===== src/rtl/alu_operand_stack.sv =====
// alu_operand_stack
//   Operand stack sitting between the instruction sequencer and the 16-bit ALU.
//   PUSH/POP/OP/NOP commands arrive on a valid/ready handshake. An OP loads the
//   ALU operand registers from the top entries, waits one CALC cycle for the
//   combinational ALU result, then writes that result back onto the stack.
// Ports
//   clk, rst_n          clock, asynchronous active-low reset
//   cmd_valid/ready     command handshake (ready is low during CALC)
//   cmd_op              00 PUSH, 01 POP, 10 OP, 11 NOP
//   cmd_data            PUSH value
//   cmd_func            ALU function for OP, bit 4 set means unary
//   alu_a/alu_b/alu_f   registered ALU inputs
//   alu_s               ALU result, consumed only in CALC
//   top, depth          top-of-stack (0 when empty) and entry count
//   err_over/err_under  sticky error flags, cleared by clr_err
module alu_operand_stack #(
  parameter int W     = 16,
  parameter int DEPTH = 16,
  parameter int AW    = 4
) (
  input  logic          clk,
  input  logic          rst_n,
  input  logic          cmd_valid,
  output logic          cmd_ready,
  input  logic [1:0]    cmd_op,
  input  logic [W-1:0]  cmd_data,
  input  logic [4:0]    cmd_func,
  output logic [W-1:0]  alu_a,
  output logic [W-1:0]  alu_b,
  output logic [4:0]    alu_f,
  input  logic [W-1:0]  alu_s,
  output logic [W-1:0]  top,
  output logic [AW:0]   depth,
  output logic          err_over,
  output logic          err_under,
  input  logic          clr_err
);

  localparam logic [1:0]  OP_PUSH = 2'b00;
  localparam logic [1:0]  OP_POP  = 2'b01;
  localparam logic [1:0]  OP_ALU  = 2'b10;
  localparam logic [AW:0] FULL    = (AW+1)'(DEPTH);

  typedef enum logic [0:0] {IDLE, CALC} state_t;

  state_t         state_reg, state_next;
  logic [W-1:0]   mem [DEPTH];
  logic [AW:0]    depth_reg, depth_next;
  logic [W-1:0]   top_reg, top_next;
  logic [W-1:0]   a_reg, a_next;
  logic [W-1:0]   b_reg, b_next;
  logic [4:0]     f_reg, f_next;
  logic           over_reg, over_next;
  logic           under_reg, under_next;

  logic           wr_en;
  logic [AW-1:0]  wr_addr;
  logic [W-1:0]   wr_data;
  logic [AW:0]    idx_top, idx_below;
  logic [W-1:0]   below_val;

  // top lives in its own register; the RAM only needs to supply the entry
  // underneath it (for POP and binary OP operand a).
  assign idx_top   = depth_reg - (AW+1)'(1);
  assign idx_below = depth_reg - (AW+1)'(2);
  assign below_val = mem[idx_below[AW-1:0]];

  always_comb begin
    state_next = state_reg;
    depth_next = depth_reg;
    top_next   = top_reg;
    a_next     = a_reg;
    b_next     = b_reg;
    f_next     = f_reg;
    // clear first so that an error raised in the same cycle overrides it
    over_next  = over_reg  & ~clr_err;
    under_next = under_reg & ~clr_err;
    wr_en      = 1'b0;
    wr_addr    = '0;
    wr_data    = '0;
    cmd_ready  = (state_reg == IDLE);

    case (state_reg)
      IDLE: begin
        if (cmd_valid) begin
          case (cmd_op)
            OP_PUSH: begin
              if (depth_reg != FULL) begin
                wr_en      = 1'b1;
                wr_addr    = depth_reg[AW-1:0];
                wr_data    = cmd_data;
                top_next   = cmd_data;
                depth_next = depth_reg + (AW+1)'(1);
              end else begin
                over_next = 1'b1;
              end
            end
            OP_POP: begin
              if (depth_reg != '0) begin
                depth_next = idx_top;
                top_next   = (depth_reg >= (AW+1)'(2)) ? below_val : '0;
              end else begin
                under_next = 1'b1;
              end
            end
            OP_ALU: begin
              if (cmd_func[4]) begin
                if (depth_reg != '0) begin
                  a_next     = top_reg;
                  b_next     = '0;
                  f_next     = cmd_func;
                  state_next = CALC;
                end else begin
                  under_next = 1'b1;
                end
              end else begin
                if (depth_reg >= (AW+1)'(2)) begin
                  a_next     = below_val;
                  b_next     = top_reg;
                  f_next     = cmd_func;
                  state_next = CALC;
                end else begin
                  under_next = 1'b1;
                end
              end
            end
            default: ;  // NOP
          endcase
        end
      end
      CALC: begin
        state_next = IDLE;
        top_next   = alu_s;
        wr_en      = 1'b1;
        wr_data    = alu_s;
        if (f_reg[4]) begin
          wr_addr = idx_top[AW-1:0];
        end else begin
          // the two operands collapse into one entry at the lower slot
          wr_addr    = idx_below[AW-1:0];
          depth_next = idx_top;
        end
      end
      default: state_next = IDLE;
    endcase
  end

  always_ff @(posedge clk or negedge rst_n) begin
    if (!rst_n) begin
      state_reg <= IDLE;
      depth_reg <= '0;
      top_reg   <= '0;
      a_reg     <= '0;
      b_reg     <= '0;
      f_reg     <= '0;
      over_reg  <= 1'b0;
      under_reg <= 1'b0;
    end else begin
      state_reg <= state_next;
      depth_reg <= depth_next;
      top_reg   <= top_next;
      a_reg     <= a_next;
      b_reg     <= b_next;
      f_reg     <= f_next;
      over_reg  <= over_next;
      under_reg <= under_next;
    end
  end

  // Stack storage: contents are don't-care after reset, so no reset here.
  always_ff @(posedge clk) begin
    if (wr_en) begin
      mem[wr_addr] <= wr_data;
    end
  end

  assign alu_a     = a_reg;
  assign alu_b     = b_reg;
  assign alu_f     = f_reg;
  assign top       = top_reg;
  assign depth     = depth_reg;
  assign err_over  = over_reg;
  assign err_under = under_reg;

endmodule


===== config.mk =====
export PLATFORM = asap7
export DESIGN_NAME = alu_operand_stack
export DESIGN_NICKNAME = d
export VERILOG_FILES = /design/src/rtl/alu_operand_stack.sv
export SDC_FILE = /design/constraint.sdc
export NUM_CORES = 1
export LEC_CHECK = 0
export BUFFER_PORTS_ARGS = -buffer_cell BUFx2_ASAP7_75t_R
export CORE_MARGIN = 1
export CORE_UTILIZATION = 61
export CORNER = BC
export DETAILED_ROUTE_END_ITERATION = 10
export PLACE_DENSITY_LB_ADDON = 0.12
export SLEW_MARGIN = 20
export SYNTH_ARGS = -nofsm -noshare
export SYNTH_HDL_FRONTEND = slang
export SYNTH_SLANG_ARGS = --single-unit

===== constraint.sdc =====
# times in ps, capacitances in fF
create_clock -name clk -period 321 [get_ports clk]
set_input_delay 16.05 -clock clk [delete_from_list [all_inputs] [get_ports clk]]
set_output_delay 16.05 -clock clk [all_outputs]
set_load 5 [all_outputs]

===== asap7_excerpts/config.mk =====
# Some lines of asap7/config.mk
# The design's config.mk overrides what is set with ?=.
export DONT_USE_CELLS          = *x1p*_ASAP7* *xp*_ASAP7*
export DONT_USE_CELLS          += SDF* ICG*
export IO_PLACER_H             ?= M4
export IO_PLACER_V             ?= M5
export PLACE_DENSITY ?= 0.60
export MIN_ROUTING_LAYER       ?= M2
export MIN_CLK_ROUTING_LAYER   ?= M4
export MAX_ROUTING_LAYER       ?= M7

===== asap7_excerpts/tech.lef =====
# Some lines of asap7/lef/asap7_tech_1x_201209.lef
LAYER M1
  TYPE ROUTING ;
  DIRECTION VERTICAL ;
  PITCH 0.036 ;
  WIDTH 0.018 ;
END M1
LAYER M2
  TYPE ROUTING ;
  DIRECTION HORIZONTAL ;
  WIDTH 0.018 ;
  PITCH 0.045 0.036 ;
END M2
LAYER M3
  TYPE ROUTING ;
  DIRECTION VERTICAL ;
  PITCH 0.036 ;
  WIDTH 0.018 ;
END M3
LAYER M4
  TYPE ROUTING ;
  DIRECTION HORIZONTAL ;
  PITCH 0.048 ;
  WIDTH 0.024 ;
END M4
LAYER M5
  TYPE ROUTING ;
  DIRECTION VERTICAL ;
  PITCH 0.048 ;
  WIDTH 0.024 ;
END M5
LAYER M6
  TYPE ROUTING ;
  DIRECTION HORIZONTAL ;
  PITCH 0.064 ;
  WIDTH 0.032 ;
END M6
LAYER M7
  TYPE ROUTING ;
  DIRECTION VERTICAL ;
  PITCH 0.064 ;
  WIDTH 0.032 ;
  TYPE ROUTING ;
  DIRECTION VERTICAL ;
END M7
# Some lines of asap7/lef/asap7sc7p5t_28_R_1x_220121a.lef
SITE asap7sc7p5t
  CLASS CORE ;
  SIZE 0.054 BY 0.270 ;
END asap7sc7p5t

===== asap7_excerpts/setRC.tcl =====
# Some lines of asap7/setRC.tcl
# Resistance in kohm and capacitance in fF, per um of wire. Final timing uses extracted values instead.
set_layer_rc -layer M2 -resistance 4.62311E-02 -capacitance 1.84542E-01
set_layer_rc -layer M3 -resistance 3.63251E-02 -capacitance 1.53955E-01
set_layer_rc -layer M4 -resistance 2.03083E-02 -capacitance 1.89434E-01
set_layer_rc -layer M5 -resistance 1.93005E-02 -capacitance 1.71593E-01
set_layer_rc -layer M6 -resistance 1.18619E-02 -capacitance 1.76146E-01
set_layer_rc -layer M7 -resistance 1.25311E-02 -capacitance 1.47030E-01
set_wire_rc -signal -resistance 3.23151E-02 -capacitance 1.73323E-01
set_wire_rc -clock -resistance 5.13971E-02 -capacitance 1.44549E-01

===== asap7_excerpts/cells.lib =====
/* Parts of the Liberty data used for synthesis and timing (excerpt, values as in the source).
   Cells: for some kinds of gate, the type with the most total area after synthesis. It also covers
   part of the worst setup path after layout. Delay tables are given for some arcs of that path, cut
   to the rows and columns near its slews and loads. Of an arc's conditions, only those that set its
   delay on the path are kept. All files have the units and conditions of the first. Everything else
   is left out. */
/* asap7/lib/NLDM/asap7sc7p5t_AO_RVT_FF_nldm_211120.lib.gz */
library (asap7sc7p5t_AO_RVT_FF_nldm_211120) {
  delay_model : table_lookup;
  capacitive_load_unit (1,ff);
  leakage_power_unit : "1pW";
  time_unit : "1ps";
  voltage_unit : "1V";
  nom_temperature : 0;
  nom_voltage : 0.77;
  operating_conditions (PVT_0P77V_0C) {
    process : 1;
    temperature : 0;
    voltage : 0.77;
  }
  lu_table_template (delay_template_7x7_x1) {
    variable_1 : input_net_transition;
    variable_2 : total_output_net_capacitance;
  }
  cell (AO32x1_ASAP7_75t_R) {
    area : 0.11664;
    pin (Y) {
      direction : output;
      function : "(A1 * A2 * A3) + (B1 * B2)";
      timing () {
        related_pin : "B2";
        timing_sense : positive_unate;
        timing_type : combinational;
        when : "(A1 * A2 * !A3 * B1)";
        cell_fall (delay_template_7x7_x1) {
          index_1 ("5, 10");
          index_2 ("2.88, 5.76");
          values ( \
            "27.5459, 34.786", \
            "28.9608, 36.2063" \
          );
        }
      }
    }
    pin (A1) {
      direction : input;
      capacitance : 0.555933;
    }
    pin (A2) {
      direction : input;
      capacitance : 0.469737;
    }
    pin (A3) {
      direction : input;
      capacitance : 0.517448;
    }
    pin (B1) {
      direction : input;
      capacitance : 0.485909;
    }
    pin (B2) {
      direction : input;
      capacitance : 0.443089;
    }
  }
  cell (AOI21x1_ASAP7_75t_R) {
    area : 0.11664;
    leakage_power () {
      value : 80.7926;
    }
    pin (Y) {
      direction : output;
      function : "(!A1 * !B) + (!A2 * !B)";
    }
    pin (A1) {
      direction : input;
      capacitance : 1.23979;
    }
    pin (A2) {
      direction : input;
      capacitance : 1.08977;
    }
    pin (B) {
      direction : input;
      capacitance : 1.24162;
    }
  }
  cell (AOI221x1_ASAP7_75t_R) {
    area : 0.20412;
    pin (Y) {
      direction : output;
      function : "(!A1 * !B1 * !C) + (!A1 * !B2 * !C) + (!A2 * !B1 * !C) + (!A2 * !B2 * !C)";
      timing () {
        related_pin : "B2";
        timing_sense : negative_unate;
        timing_type : combinational;
        when : "(A1 * !A2 * B1 * !C)";
        cell_rise (delay_template_7x7_x1) {
          index_1 ("10, 20, 40");
          index_2 ("0.72, 1.44, 2.88");
          values ( \
            "11.1408, 13.9264, 19.3774", \
            "13.1934, 16.2399, 21.8185", \
            "16.0672, 19.7238, 26.0982" \
          );
        }
      }
    }
    pin (A1) {
      direction : input;
      capacitance : 0.975663;
    }
    pin (A2) {
      direction : input;
      capacitance : 0.929709;
    }
    pin (B1) {
      direction : input;
      capacitance : 0.978058;
    }
    pin (B2) {
      direction : input;
      capacitance : 0.937198;
    }
    pin (C) {
      direction : input;
      capacitance : 0.953341;
    }
  }
}
/* asap7/lib/NLDM/asap7sc7p5t_INVBUF_RVT_FF_nldm_220122.lib.gz */
library (asap7sc7p5t_INVBUF_RVT_FF_nldm_211120) {
  lu_table_template (delay_template_7x7_x1) {
    variable_1 : input_net_transition;
    variable_2 : total_output_net_capacitance;
  }
  cell (BUFx2_ASAP7_75t_R) {
    area : 0.0729;
    leakage_power () {
      value : 86.9786;
    }
    pin (Y) {
      direction : output;
      function : "A";
    }
    pin (A) {
      direction : input;
      capacitance : 0.577042;
    }
  }
  cell (BUFx6f_ASAP7_75t_R) {
    area : 0.1458;
    pin (Y) {
      direction : output;
      function : "A";
      timing () {
        related_pin : "A";
        timing_sense : positive_unate;
        timing_type : combinational;
        cell_rise (delay_template_7x7_x1) {
          index_1 ("40, 80");
          index_2 ("11.52, 23.04, 46.08");
          values ( \
            "23.5191, 28.9429, 39.4394", \
            "28.2278, 33.6601, 44.03" \
          );
        }
      }
    }
    pin (A) {
      direction : input;
      capacitance : 1.33316;
    }
  }
  cell (INVx3_ASAP7_75t_R) {
    area : 0.0729;
    pin (Y) {
      direction : output;
      function : "!A";
      timing () {
        related_pin : "A";
        timing_sense : negative_unate;
        timing_type : combinational;
        cell_rise (delay_template_7x7_x1) {
          index_1 ("40, 80, 160");
          index_2 ("23.04, 46.08, 92.16");
          values ( \
            "35.7871, 55.9873, 96.3347", \
            "47.7739, 70.1984, 110.854", \
            "64.3855, 94.2093, 139.247" \
          );
        }
      }
    }
    pin (A) {
      direction : input;
      capacitance : 1.95945;
    }
  }
}
/* asap7/lib/NLDM/asap7sc7p5t_OA_RVT_FF_nldm_211120.lib.gz */
library (asap7sc7p5t_OA_RVT_FF_nldm_211120) {
  lu_table_template (delay_template_7x7_x1) {
    variable_1 : input_net_transition;
    variable_2 : total_output_net_capacitance;
  }
  cell (OA21x2_ASAP7_75t_R) {
    area : 0.10206;
    pin (Y) {
      direction : output;
      function : "(A1 * B) + (A2 * B)";
      timing () {
        related_pin : "B";
        timing_sense : positive_unate;
        timing_type : combinational;
        when : "(A1 * A2)";
        cell_fall (delay_template_7x7_x1) {
          index_1 ("5, 10, 20");
          index_2 ("1.44, 2.88, 5.76");
          values ( \
            "12.4677, 14.5516, 18.2006", \
            "14.1352, 16.1933, 19.8461", \
            "17.1927, 19.2881, 22.9558" \
          );
        }
      }
    }
    pin (A1) {
      direction : input;
      capacitance : 0.618357;
    }
    pin (A2) {
      direction : input;
      capacitance : 0.64849;
    }
    pin (B) {
      direction : input;
      capacitance : 0.636321;
    }
  }
  cell (OAI21x1_ASAP7_75t_R) {
    area : 0.11664;
    leakage_power () {
      value : 91.5746;
    }
    pin (Y) {
      direction : output;
      function : "(!A1 * !A2) + (!B)";
    }
    pin (A1) {
      direction : input;
      capacitance : 1.23921;
    }
    pin (A2) {
      direction : input;
      capacitance : 1.07892;
    }
    pin (B) {
      direction : input;
      capacitance : 1.37889;
    }
  }
}
/* asap7/lib/NLDM/asap7sc7p5t_SIMPLE_RVT_FF_nldm_211120.lib.gz */
library (asap7sc7p5t_SIMPLE_RVT_FF_nldm_250407) {
  lu_table_template (delay_template_7x7) {
    variable_1 : input_net_transition;
    variable_2 : total_output_net_capacitance;
  }
  cell (AND4x1_ASAP7_75t_R) {
    area : 0.10206;
    cell_leakage_power : 60.849;
    leakage_power () {
      value : 60.849;
    }
    pin (Y) {
      direction : output;
      function : "(A * B * C * D)";
    }
    pin (A) {
      direction : input;
      capacitance : 0.65759;
    }
    pin (B) {
      direction : input;
      capacitance : 0.613859;
    }
    pin (C) {
      direction : input;
      capacitance : 0.612111;
    }
    pin (D) {
      direction : input;
      capacitance : 0.630056;
    }
  }
  cell (NAND2x1_ASAP7_75t_R) {
    area : 0.08748;
    pin (Y) {
      direction : output;
      function : "(!A) + (!B)";
      timing () {
        related_pin : "A";
        timing_sense : negative_unate;
        timing_type : combinational;
        cell_fall (delay_template_7x7) {
          index_1 ("40, 80");
          index_2 ("2.88, 5.76, 11.52, 23.04");
          values ( \
            "15.4823, 22.4075, 34.6387, 57.8623", \
            "18.6856, 27.2252, 41.2865, 65.868" \
          );
        }
      }
    }
    pin (A) {
      direction : input;
      capacitance : 1.07898;
    }
    pin (B) {
      direction : input;
      capacitance : 1.08055;
    }
  }
}
/* asap7/lib/NLDM/asap7sc7p5t_SEQ_RVT_FF_nldm_220123.lib */
library (asap7sc7p5t_SEQ_RVT_FF_nldm_220123) {
  lu_table_template (delay_template_7x7) {
    variable_1 : input_net_transition;
    variable_2 : total_output_net_capacitance;
  }
  cell (DFFASRHQNx1_ASAP7_75t_R) {
    area : 0.37908;
    pin (QN) {
      direction : output;
      function : "IQN";
      timing () {
        related_pin : "CLK";
        timing_sense : non_unate;
        timing_type : rising_edge;
        cell_fall (delay_template_7x7) {
          index_1 ("5, 10, 20");
          index_2 ("5.76, 11.52");
          values ( \
            "56.3899, 71.9257", \
            "57.9249, 73.4601", \
            "60.73, 76.2625" \
          );
        }
      }
    }
    pin (CLK) {
      direction : input;
      capacitance : 0.503152;
    }
    pin (D) {
      direction : input;
      capacitance : 0.623429;
    }
    pin (RESETN) {
      direction : input;
      capacitance : 0.802909;
    }
    pin (SETN) {
      direction : input;
      capacitance : 1.16446;
    }
    ff (IQN,IQNN) {
      clear : "!SETN";
      clocked_on : "CLK";
      next_state : "!D";
      preset : "!RESETN";
    }
  }
  cell (DFFHQNx1_ASAP7_75t_R) {
    area : 0.2916;
    leakage_power () {
      value : 150.698;
    }
    pin (QN) {
      direction : output;
      function : "IQN";
    }
    pin (CLK) {
      direction : input;
      capacitance : 0.52201;
    }
    pin (D) {
      direction : input;
      capacitance : 0.62135;
    }
    ff (IQN,IQNN) {
      clocked_on : "CLK";
      next_state : "!D";
    }
  }
}

* Yosys cells after proc, flatten, opt, wreduce, memory -nomap -nowiden
Memory sizes are Yosys's and may differ from the RTL's. Index checks and enable logic that the tools add are counted.
Operators by class: add/subtract/negate cells 3, multiply operators 0, div/mod/pow operators 0, order comparisons 1, equality and inequality tests 9, shift operators 0, muxes and demuxes 52, bitwise operators 4, reductions and logical operators 6
Operators by type and width (count):
- $mux 16 | 13
- $pmux 16 s2 | 3
- $mux 5 | 7
- $pmux 5 s2 | 2
- $mux 1 | 19
- $mux 4 | 4
- $reduce_and 5->1 | 2
- $pmux 4 s2 | 1
- $ne 3x3->1 const B | 2
- $pmux 1 s2 | 3
- $add 5x1->5 const B | 1
- $ge 5x2->1 const B | 1
- $ne 5x5->1 const B | 1
- $reduce_bool 5->1 | 1
- $sub 5x1->5 const B | 1
- $ne 2x2->1 const B | 2
- $reduce_and 4->1 | 1
- $sub 4x2->4 const B | 1
- $ne 3x1->1 const B | 1
- $and 1x1->1 | 2
- $eq 2x1->1 const B | 1
- $eq 2x2->1 const B | 1
- $logic_not 2->1 | 1
- $ne 2x1->1 const B | 1
- other kinds (2) | 3
Word-level totals: register bits after elaboration 61, latch bits 0, RAM bits 256, ROM bits 0, input port bits 43, output and inout bits 61, word-level logic and storage cells 84, memories kept 1
Memory list:
- mem | depth 16, bits a word 16, read ports 1, clocked after memory_dff 0, write ports 1, RTL line 47 | logic [W-1:0] mem [DEPTH];

* Logic depth before layout (Yosys ltp)
word-level depth 7, gate-level depth with buffers 10, gate-level depth less buffers 6

* Worst setup path before layout
No wires, ideal clock.
path kind reg-to-reg, start reg state_reg, end mem mem[7][10], setup time 15.1 ps, data arrival time 245.9 ps, data required time 305.9 ps, setup slack 60.0 ps, stages on the path, launching flop included 10, path buffers 3, period minus slack after synthesis 261.0 ps, cells stage by stage DFFASRHQNx1 BUFx6f INVx3 AND4x1 AOI221x1 OA211x2 BUFx3 AND2x4 BUFx12f AOI21x1
Between the ends: cells in the longest elaborated chain, start to end 4, elaborated cells between the ends (all ways) 6, those cells by class mux (5); bitwise (1)
Ends and longest elaborated chain:
- from (decl) | RTL line 46 | state_t state_reg, state_next;
- from (signal assigned) | RTL line 159 | state_reg <= state_next;
- $not 1->1 (no source line)
- $pmux 1 s2 | RTL line 83 | case (state_reg)
- $mux 1 | RTL line 172 | if (wr_en) begin
- $mux 1 (not written as such) | RTL line 173 | mem[wr_addr] <= wr_data;
- to (decl) | RTL line 47
Parallel ways exist; a longest one is shown, timed or not.

* Worst setup path in the final report
start reg depth_reg[0] (netlist: depth[0]), end reg a_reg[13] (netlist: alu_a[13])
Between the ends: cells in the longest elaborated chain, start to end 4, elaborated cells between the ends (all ways) 9, those cells by class add/sub (1); order compare (1); eq/ne (1); mux (2); reduce/logical (3); memory (1)
Ends and longest elaborated chain:
- from (decl) | RTL line 48 | logic [AW:0] depth_reg, depth_next;
- from (signal assigned) | RTL line 160 | depth_reg <= depth_next;
- $sub 4x2->4 | RTL line 65 | assign idx_below = depth_reg - (AW+1)'(2);
- $mem_v2 16x16
- $mux 16 | RTL line 117 | if (depth_reg >= (AW+1)'(2)) begin
- $mux 16 | RTL line 107 | if (cmd_func[4]) begin
- to (signal assigned) | RTL line 162 | a_reg <= a_next;
- to (decl) | RTL line 50 | logic [W-1:0] a_reg, a_next;
Parallel ways exist; a longest one is shown, timed or not. The select of a mux whose other input is x is not followed. A chain may end at the register's enable or synchronous reset.

* Cells and area after synthesis, for the excerpt's cell types
Instances and area:
- DFFHQNx1 | count 256, total area 74.650 um^2
- AOI21x1 | count 303, total area 35.342 um^2
- DFFASRHQNx1 | count 61, total area 23.124 um^2
- AND4x1 | count 135, total area 13.778 um^2
- BUFx2 | count 84, total area 6.124 um^2
- OAI21x1 | count 49, total area 5.715 um^2
- OA21x2 | count 52, total area 5.307 um^2
- AOI221x1 | count 21, total area 4.287 um^2
- BUFx6f | count 24, total area 3.499 um^2
- NAND2x1 | count 28, total area 2.449 um^2
- AO32x1 | count 15, total area 1.750 um^2
- INVx3 | count 2, total area 0.146 um^2
- other types (32) | count 655, total area 61.703 um^2
- all cells | count 1685, total area 237.873 um^2

* Slew, load and delay along the final worst setup path
Loads are pin plus wire capacitance. Wire resistance can move a delay away from a plain table lookup.
Launch: path kind reg-to-reg, clock arrival at the launching flip-flop 74.6 ps
Arcs:
- DFFASRHQNx1 | timing arc CLK to QN, transitions rise to fall, wire delay to the input 0.0 ps, input slew 12.0 ps, fanout 6, output load 8.50 fF, cell delay 65.3 ps
- INVx3 | timing arc A to Y, transitions fall to rise, wire delay to the input 1.3 ps, input slew 56.5 ps, fanout 25, output load 27.51 fF, cell delay 40.8 ps
- BUFx6f | timing arc A to Y, transitions rise to rise, wire delay to the input 10.4 ps, input slew 76.2 ps, fanout 26, output load 27.40 fF, cell delay 28.3 ps
- NAND2x1 | timing arc A to Y, transitions rise to fall, wire delay to the input 15.4 ps, input slew 58.2 ps, fanout 10, output load 8.48 fF, cell delay 29.8 ps
- OA33x2 | timing arc A3 to Y, transitions fall to fall, wire delay to the input 2.3 ps, input slew 49.3 ps, fanout 1, output load 3.20 fF, cell delay 43.6 ps
- OA21x2 | timing arc B to Y, transitions fall to fall, wire delay to the input 1.3 ps, input slew 19.1 ps, fanout 1, output load 0.82 fF, cell delay 16.0 ps
- AO32x1 | timing arc B2 to Y, transitions fall to fall, wire delay to the input 0.1 ps, input slew 7.1 ps, fanout 2, output load 3.63 fF, cell delay 29.6 ps
- AOI221x1 | timing arc B2 to Y, transitions fall to rise, wire delay to the input 1.0 ps, input slew 23.8 ps, fanout 1, output load 0.75 fF, cell delay 13.8 ps
End of the path: data arrival time 373.7 ps, data required time 379.7 ps, setup slack 6.0 ps

==> run summary <==
The post-layout instance count excluding filler cells is 2052, and the number of distinct library cell variants in the gate-level netlist after synthesis is 44. In this run the mean area of a mapped cell was 0.141 sq um. On the critical path the largest part of the delay comes from compound AO/OA/AOI/OAI gates. The number of input and output port buffers inserted came out at 103.

For this configuration, the core starts out at a cell density of 62.1%. Global routing consumed, on the M4 layer, 4.72% of the routing resources. From left edge to right edge, the die measures 21.7 um. Synthesis inferred 317 register bits. The largest vdd supply drop came out at 7.51 mV.

Walking the worst path, the cells encountered are INVx3 -> BUFx6f -> NAND2x1 -> OA33x2 -> OA21x2 -> AO32x1 -> AOI221x1. The share of async-settable or async-resettable flops after synthesis was 19.2%; the switching fraction of total power was 37.6%. Global routing consumed, on the M2 layer, 35.9% of the routing resources. Based on the critical path, the design can be clocked at up to 3170 MHz. The total negative setup slack was 0 ps; the count of yosys warnings during synthesis was 1. Max-cap violations in this run came to 0.

The remaining antenna violation count after routing came out at 0. The detailed router placed 18053 vias in this run. For the latest clock arrival within the worst-skew pair, the log shows 77 ps. The maximum level of the CTS H-tree came out at 2.

The repair_antennas step left the layout with diodes totalling 0. The floorplan step defined a die boundary enclosing 473 sq um. The tools report the clock tree root driver cell as BUFx4.

The M3 wire length was 3080 um; the portion of synthesized cell area occupied by the leading cell type was 31.4%. The biggest area contributor in the post-synthesis netlist is DFFHQNx1. The tools report the type of element launching the critical path as a flop.

Cells fill 67.8% of the core in the end. The proportion of layout cells with a drive suffix above 1 is 31.2%, and the number of logic stages on the critical path including buffering is 7. For the via count of the first global-routing pass, the log shows 15541. The library cells used most frequently in the layout, excluding fill and tap cells, are 303 x AOI21x1, 256 x DFFHQNx1, 207 x BUFx2. The worst register-to-register path begins at depth[0]$_DFFE_PN0P_.

The tools report the relative contribution of the clock network to total power as 16.2%. The synthesized netlist occupies a cell area of 238 sq um. The number of clock buffers added by TritonCTS is 37. The length of routed M4 wiring is 894 um, and the setup slack of the worst register-to-register path is 6 ps. The switching component of the power was 0.00293 W; the cell area after layout was 260 sq um.

Critical-path cell with the highest stage delay: DFFASRHQNx1. Once routing completed, OpenROAD measured the worst setup slack at 6.03 ps. Die boundary height: 21.7 um. Number of nets in the layout: 1925. STA classifies the critical path endpoint as a flop. The register with the most flip-flops in the layout has 256 of them. The post-route clock skew is 6.42 ps. The core region is 383 sq um.

Setup repair after global routing left no endpoint under its margin. The longest clock path from root to sink contains 3 buffers. The run gives 317 as the clock net sink count.

Summed over all cells, the static leakage comes to 154 nW. In the global route stage, M3 resource usage came out at 31.6%. The floorplan has 72 rows.

The average detailed-routed wire length per instance was 3.03 um. The setup path with the least slack is of type flop to flop. The maximum number of pins on one net before global-route repair was 88. The run gives 0 as the aggregate global routing overflow.

The clock-pin slew on the worst setup and hold paths works out to 12 ps. Combinational cells account for 43.7% of the total power. The time the final worst path needs with I/O delays and setup was 315 ps.

The number of hold violations in the final report is 0, and the number of fillers in the final layout is 1949. Most frequent standard cell in the layout excluding fill and tap cells: AOI21x1. Compared with the post-synthesis result, the final layout area differs by 9.20%.

The final worst-path cycle share works out to 98.1%. The sum of routed wire segments on M2 was 2070 um. Among all flip-flop cells after synthesis, the most frequent one is DFFHQNx1.

The pre-CTS setup slack is 21.5 ps. The worst hold path was traced through 4 stages. The power density of the placed cells is 29900 mW/mm^2.

The pin slew with the least headroom to its limit is 141 ps, and the number of max-slew violations in the final report is 0. The arrival time at the worst endpoint came out at 374 ps. TritonCTS built the clock tree. The internal portion of the total power is 0.00485 W. The number of buffers and inverters on the critical path works out to 2.

The path type of the worst min-delay path is primary input to flop. Top register by number of flip-flops: mem. Ranked by total cell area, the synthesized netlist is headed by DFFHQNx1 31%, AOI21x1 15%, DFFASRHQNx1 9.7%.

Wire length of the first global-routing pass: 9160 um. Summed over all layers, the routed wires come to 6210 um. The half-perimeter wire length after placement is 4050 um.

The tools report the number of placed cells counting well taps as 1893. Global routing used 15.4% of the available tracks. For this run, the slowest stage of the critical path takes 65 ps. The critical path data required time was 380 ps; the fraction of the yosys area taken by sequential cells was 41.1%.

The post-detailed-placement cell area is 243 sq um. The number of cells on the worst reg-to-reg path is 7, and the cell count after synthesis is 1685. At the end of routability-driven placement, the weighted congestion stood at 0.611.

The final setup violation count was 0. The critical path ends at alu_a[13]$_DFFE_PN0P_. The worst pin sits at a relative slew slack of 55.9%. DRC violation total after the first TritonRoute iteration: 512. The largest fanout on the critical path is 26. In this run the worst setup path begins at depth[0]$_DFFE_PN0P_. The global routing stage identified its most utilized layer as M2. The tools report the boundary pin count as 104. Of the total power, registers draw 40.1%. The number of vias per cell was 8.80. The detailed-router iteration count before antenna repair is 4. In the routed design, unresolved DRC markers number 0. The number of gates resized after CTS was 0. The tools report the destination of the worst register-to-register timing path as alu_a[13]$_DFFE_PN0P_.

The flow ran to the end, and the final reports show no timing, DRC or antenna violations.
[power groups by stage]
stage | Clock [W] | Sequential, W | Combinational, W
detailed placement | 0 | 0.00316 | 0.00333
global placement | 0 | 0.00315 | 0.00330
CTS | 0.00126 | 0.00311 | 0.00336
global route | 0.00131 | 0.00315 | 0.00351
floorplan | 0 | 0.00308 | 0.00288
finish | 0.00126 | 0.00312 | 0.00340
[cell usage after synthesis (all sizes together), types with 4 or more instances]
cell,number
OA33,13
XNOR2,8
OA21,52
AND2,88
OAI22,12
DFFHQN,256
INV,132
AO32,15
NOR2,12
AOI21,303
OR3,27
DFFASRHQN,61
OR4,8
OA22,23
AOI22,26
AO221,10
AO22,4
AND4,136
BUF,182
OA222,8
OA211,28
OR2,18
AO21,53
AND3,100
NAND2,33
OAI21,49
AOI221,21
[worst register-to-register path: stages, from the launching register on]
cell and delay [ps]:
DFFASRHQNx1 65, INVx3 42, BUFx6f 39, NAND2x1 45, OA33x2 46, OA21x2 17
AO32x1 30, AOI221x1 15
[logic make-up after synthesis]
logic type	count (synthesis)	share of synthesized area, %
buf+inv	314	9.90
flops	317	41.1
other cells	1	0.0184
simple gates	426	17.0
xor+xnor	8	0.546
compound gates	619	31.4
[worst min-delay path by stage]
stage                                       end  slack, ps                   from
after detailed placement  mem[14][13]$_DFFE_PP_         35  mem[14][13]$_DFFE_PP_
after global placement     mem[13][7]$_DFFE_PP_         35   mem[13][7]$_DFFE_PP_
final                      alu_b[1]$_DFFE_PN0P_          3            cmd_func[4]
after floorplan            alu_a[0]$_DFFE_PN0P_       -0.9                  rst_n
after global routing       alu_f[3]$_DFFE_PN0P_        0.5            cmd_func[3]
after CTS                   mem[6][8]$_DFFE_PP_       0.03            cmd_data[8]
[routing by layer]
layer / vias up / part of all wire [%]
M1: 6391 / -
M2: 9937 / 33
M4: 163 / 14
M3: 1560 / 50
M6: 0 / 0.032
M5: 2 / 2.8
M7: - / 0
[area by class of cell]
type,instances,area (sq um),share of cell area (%)
Clock buffer,62,9.20,3.54
Clock inverter,3,0.219,0.0842
Inverter,132,5.85,2.25
Multi-Input combinational cell,1053,117,44.9
Sequential cell,317,97.8,37.6
Tap cell,144,4.20,1.62
Tie cell,61,2.67,1.03
Timing Repair Buffer,280,23.3,8.98
[per-stage QoR]
step,hold WS [ps],total power (W)
3_5_place_dp,35.1,0.00649
6_report,3.49,0.00778
4_1_cts,0.0316,0.00773
5_1_grt,0.530,0.00797
2_1_floorplan,-0.853,0.00596
3_3_place_gp,34.8,0.00646
[what timing repair did]
item / in CTS / in global routing
endpoints found under the setup margin: 0 / 16
setup buffers: 0 / 1
hold buffers: 93 / 0
hold endpoints to repair: 204 / 0
No activity file was read; power rests on OpenSTA's default activity.
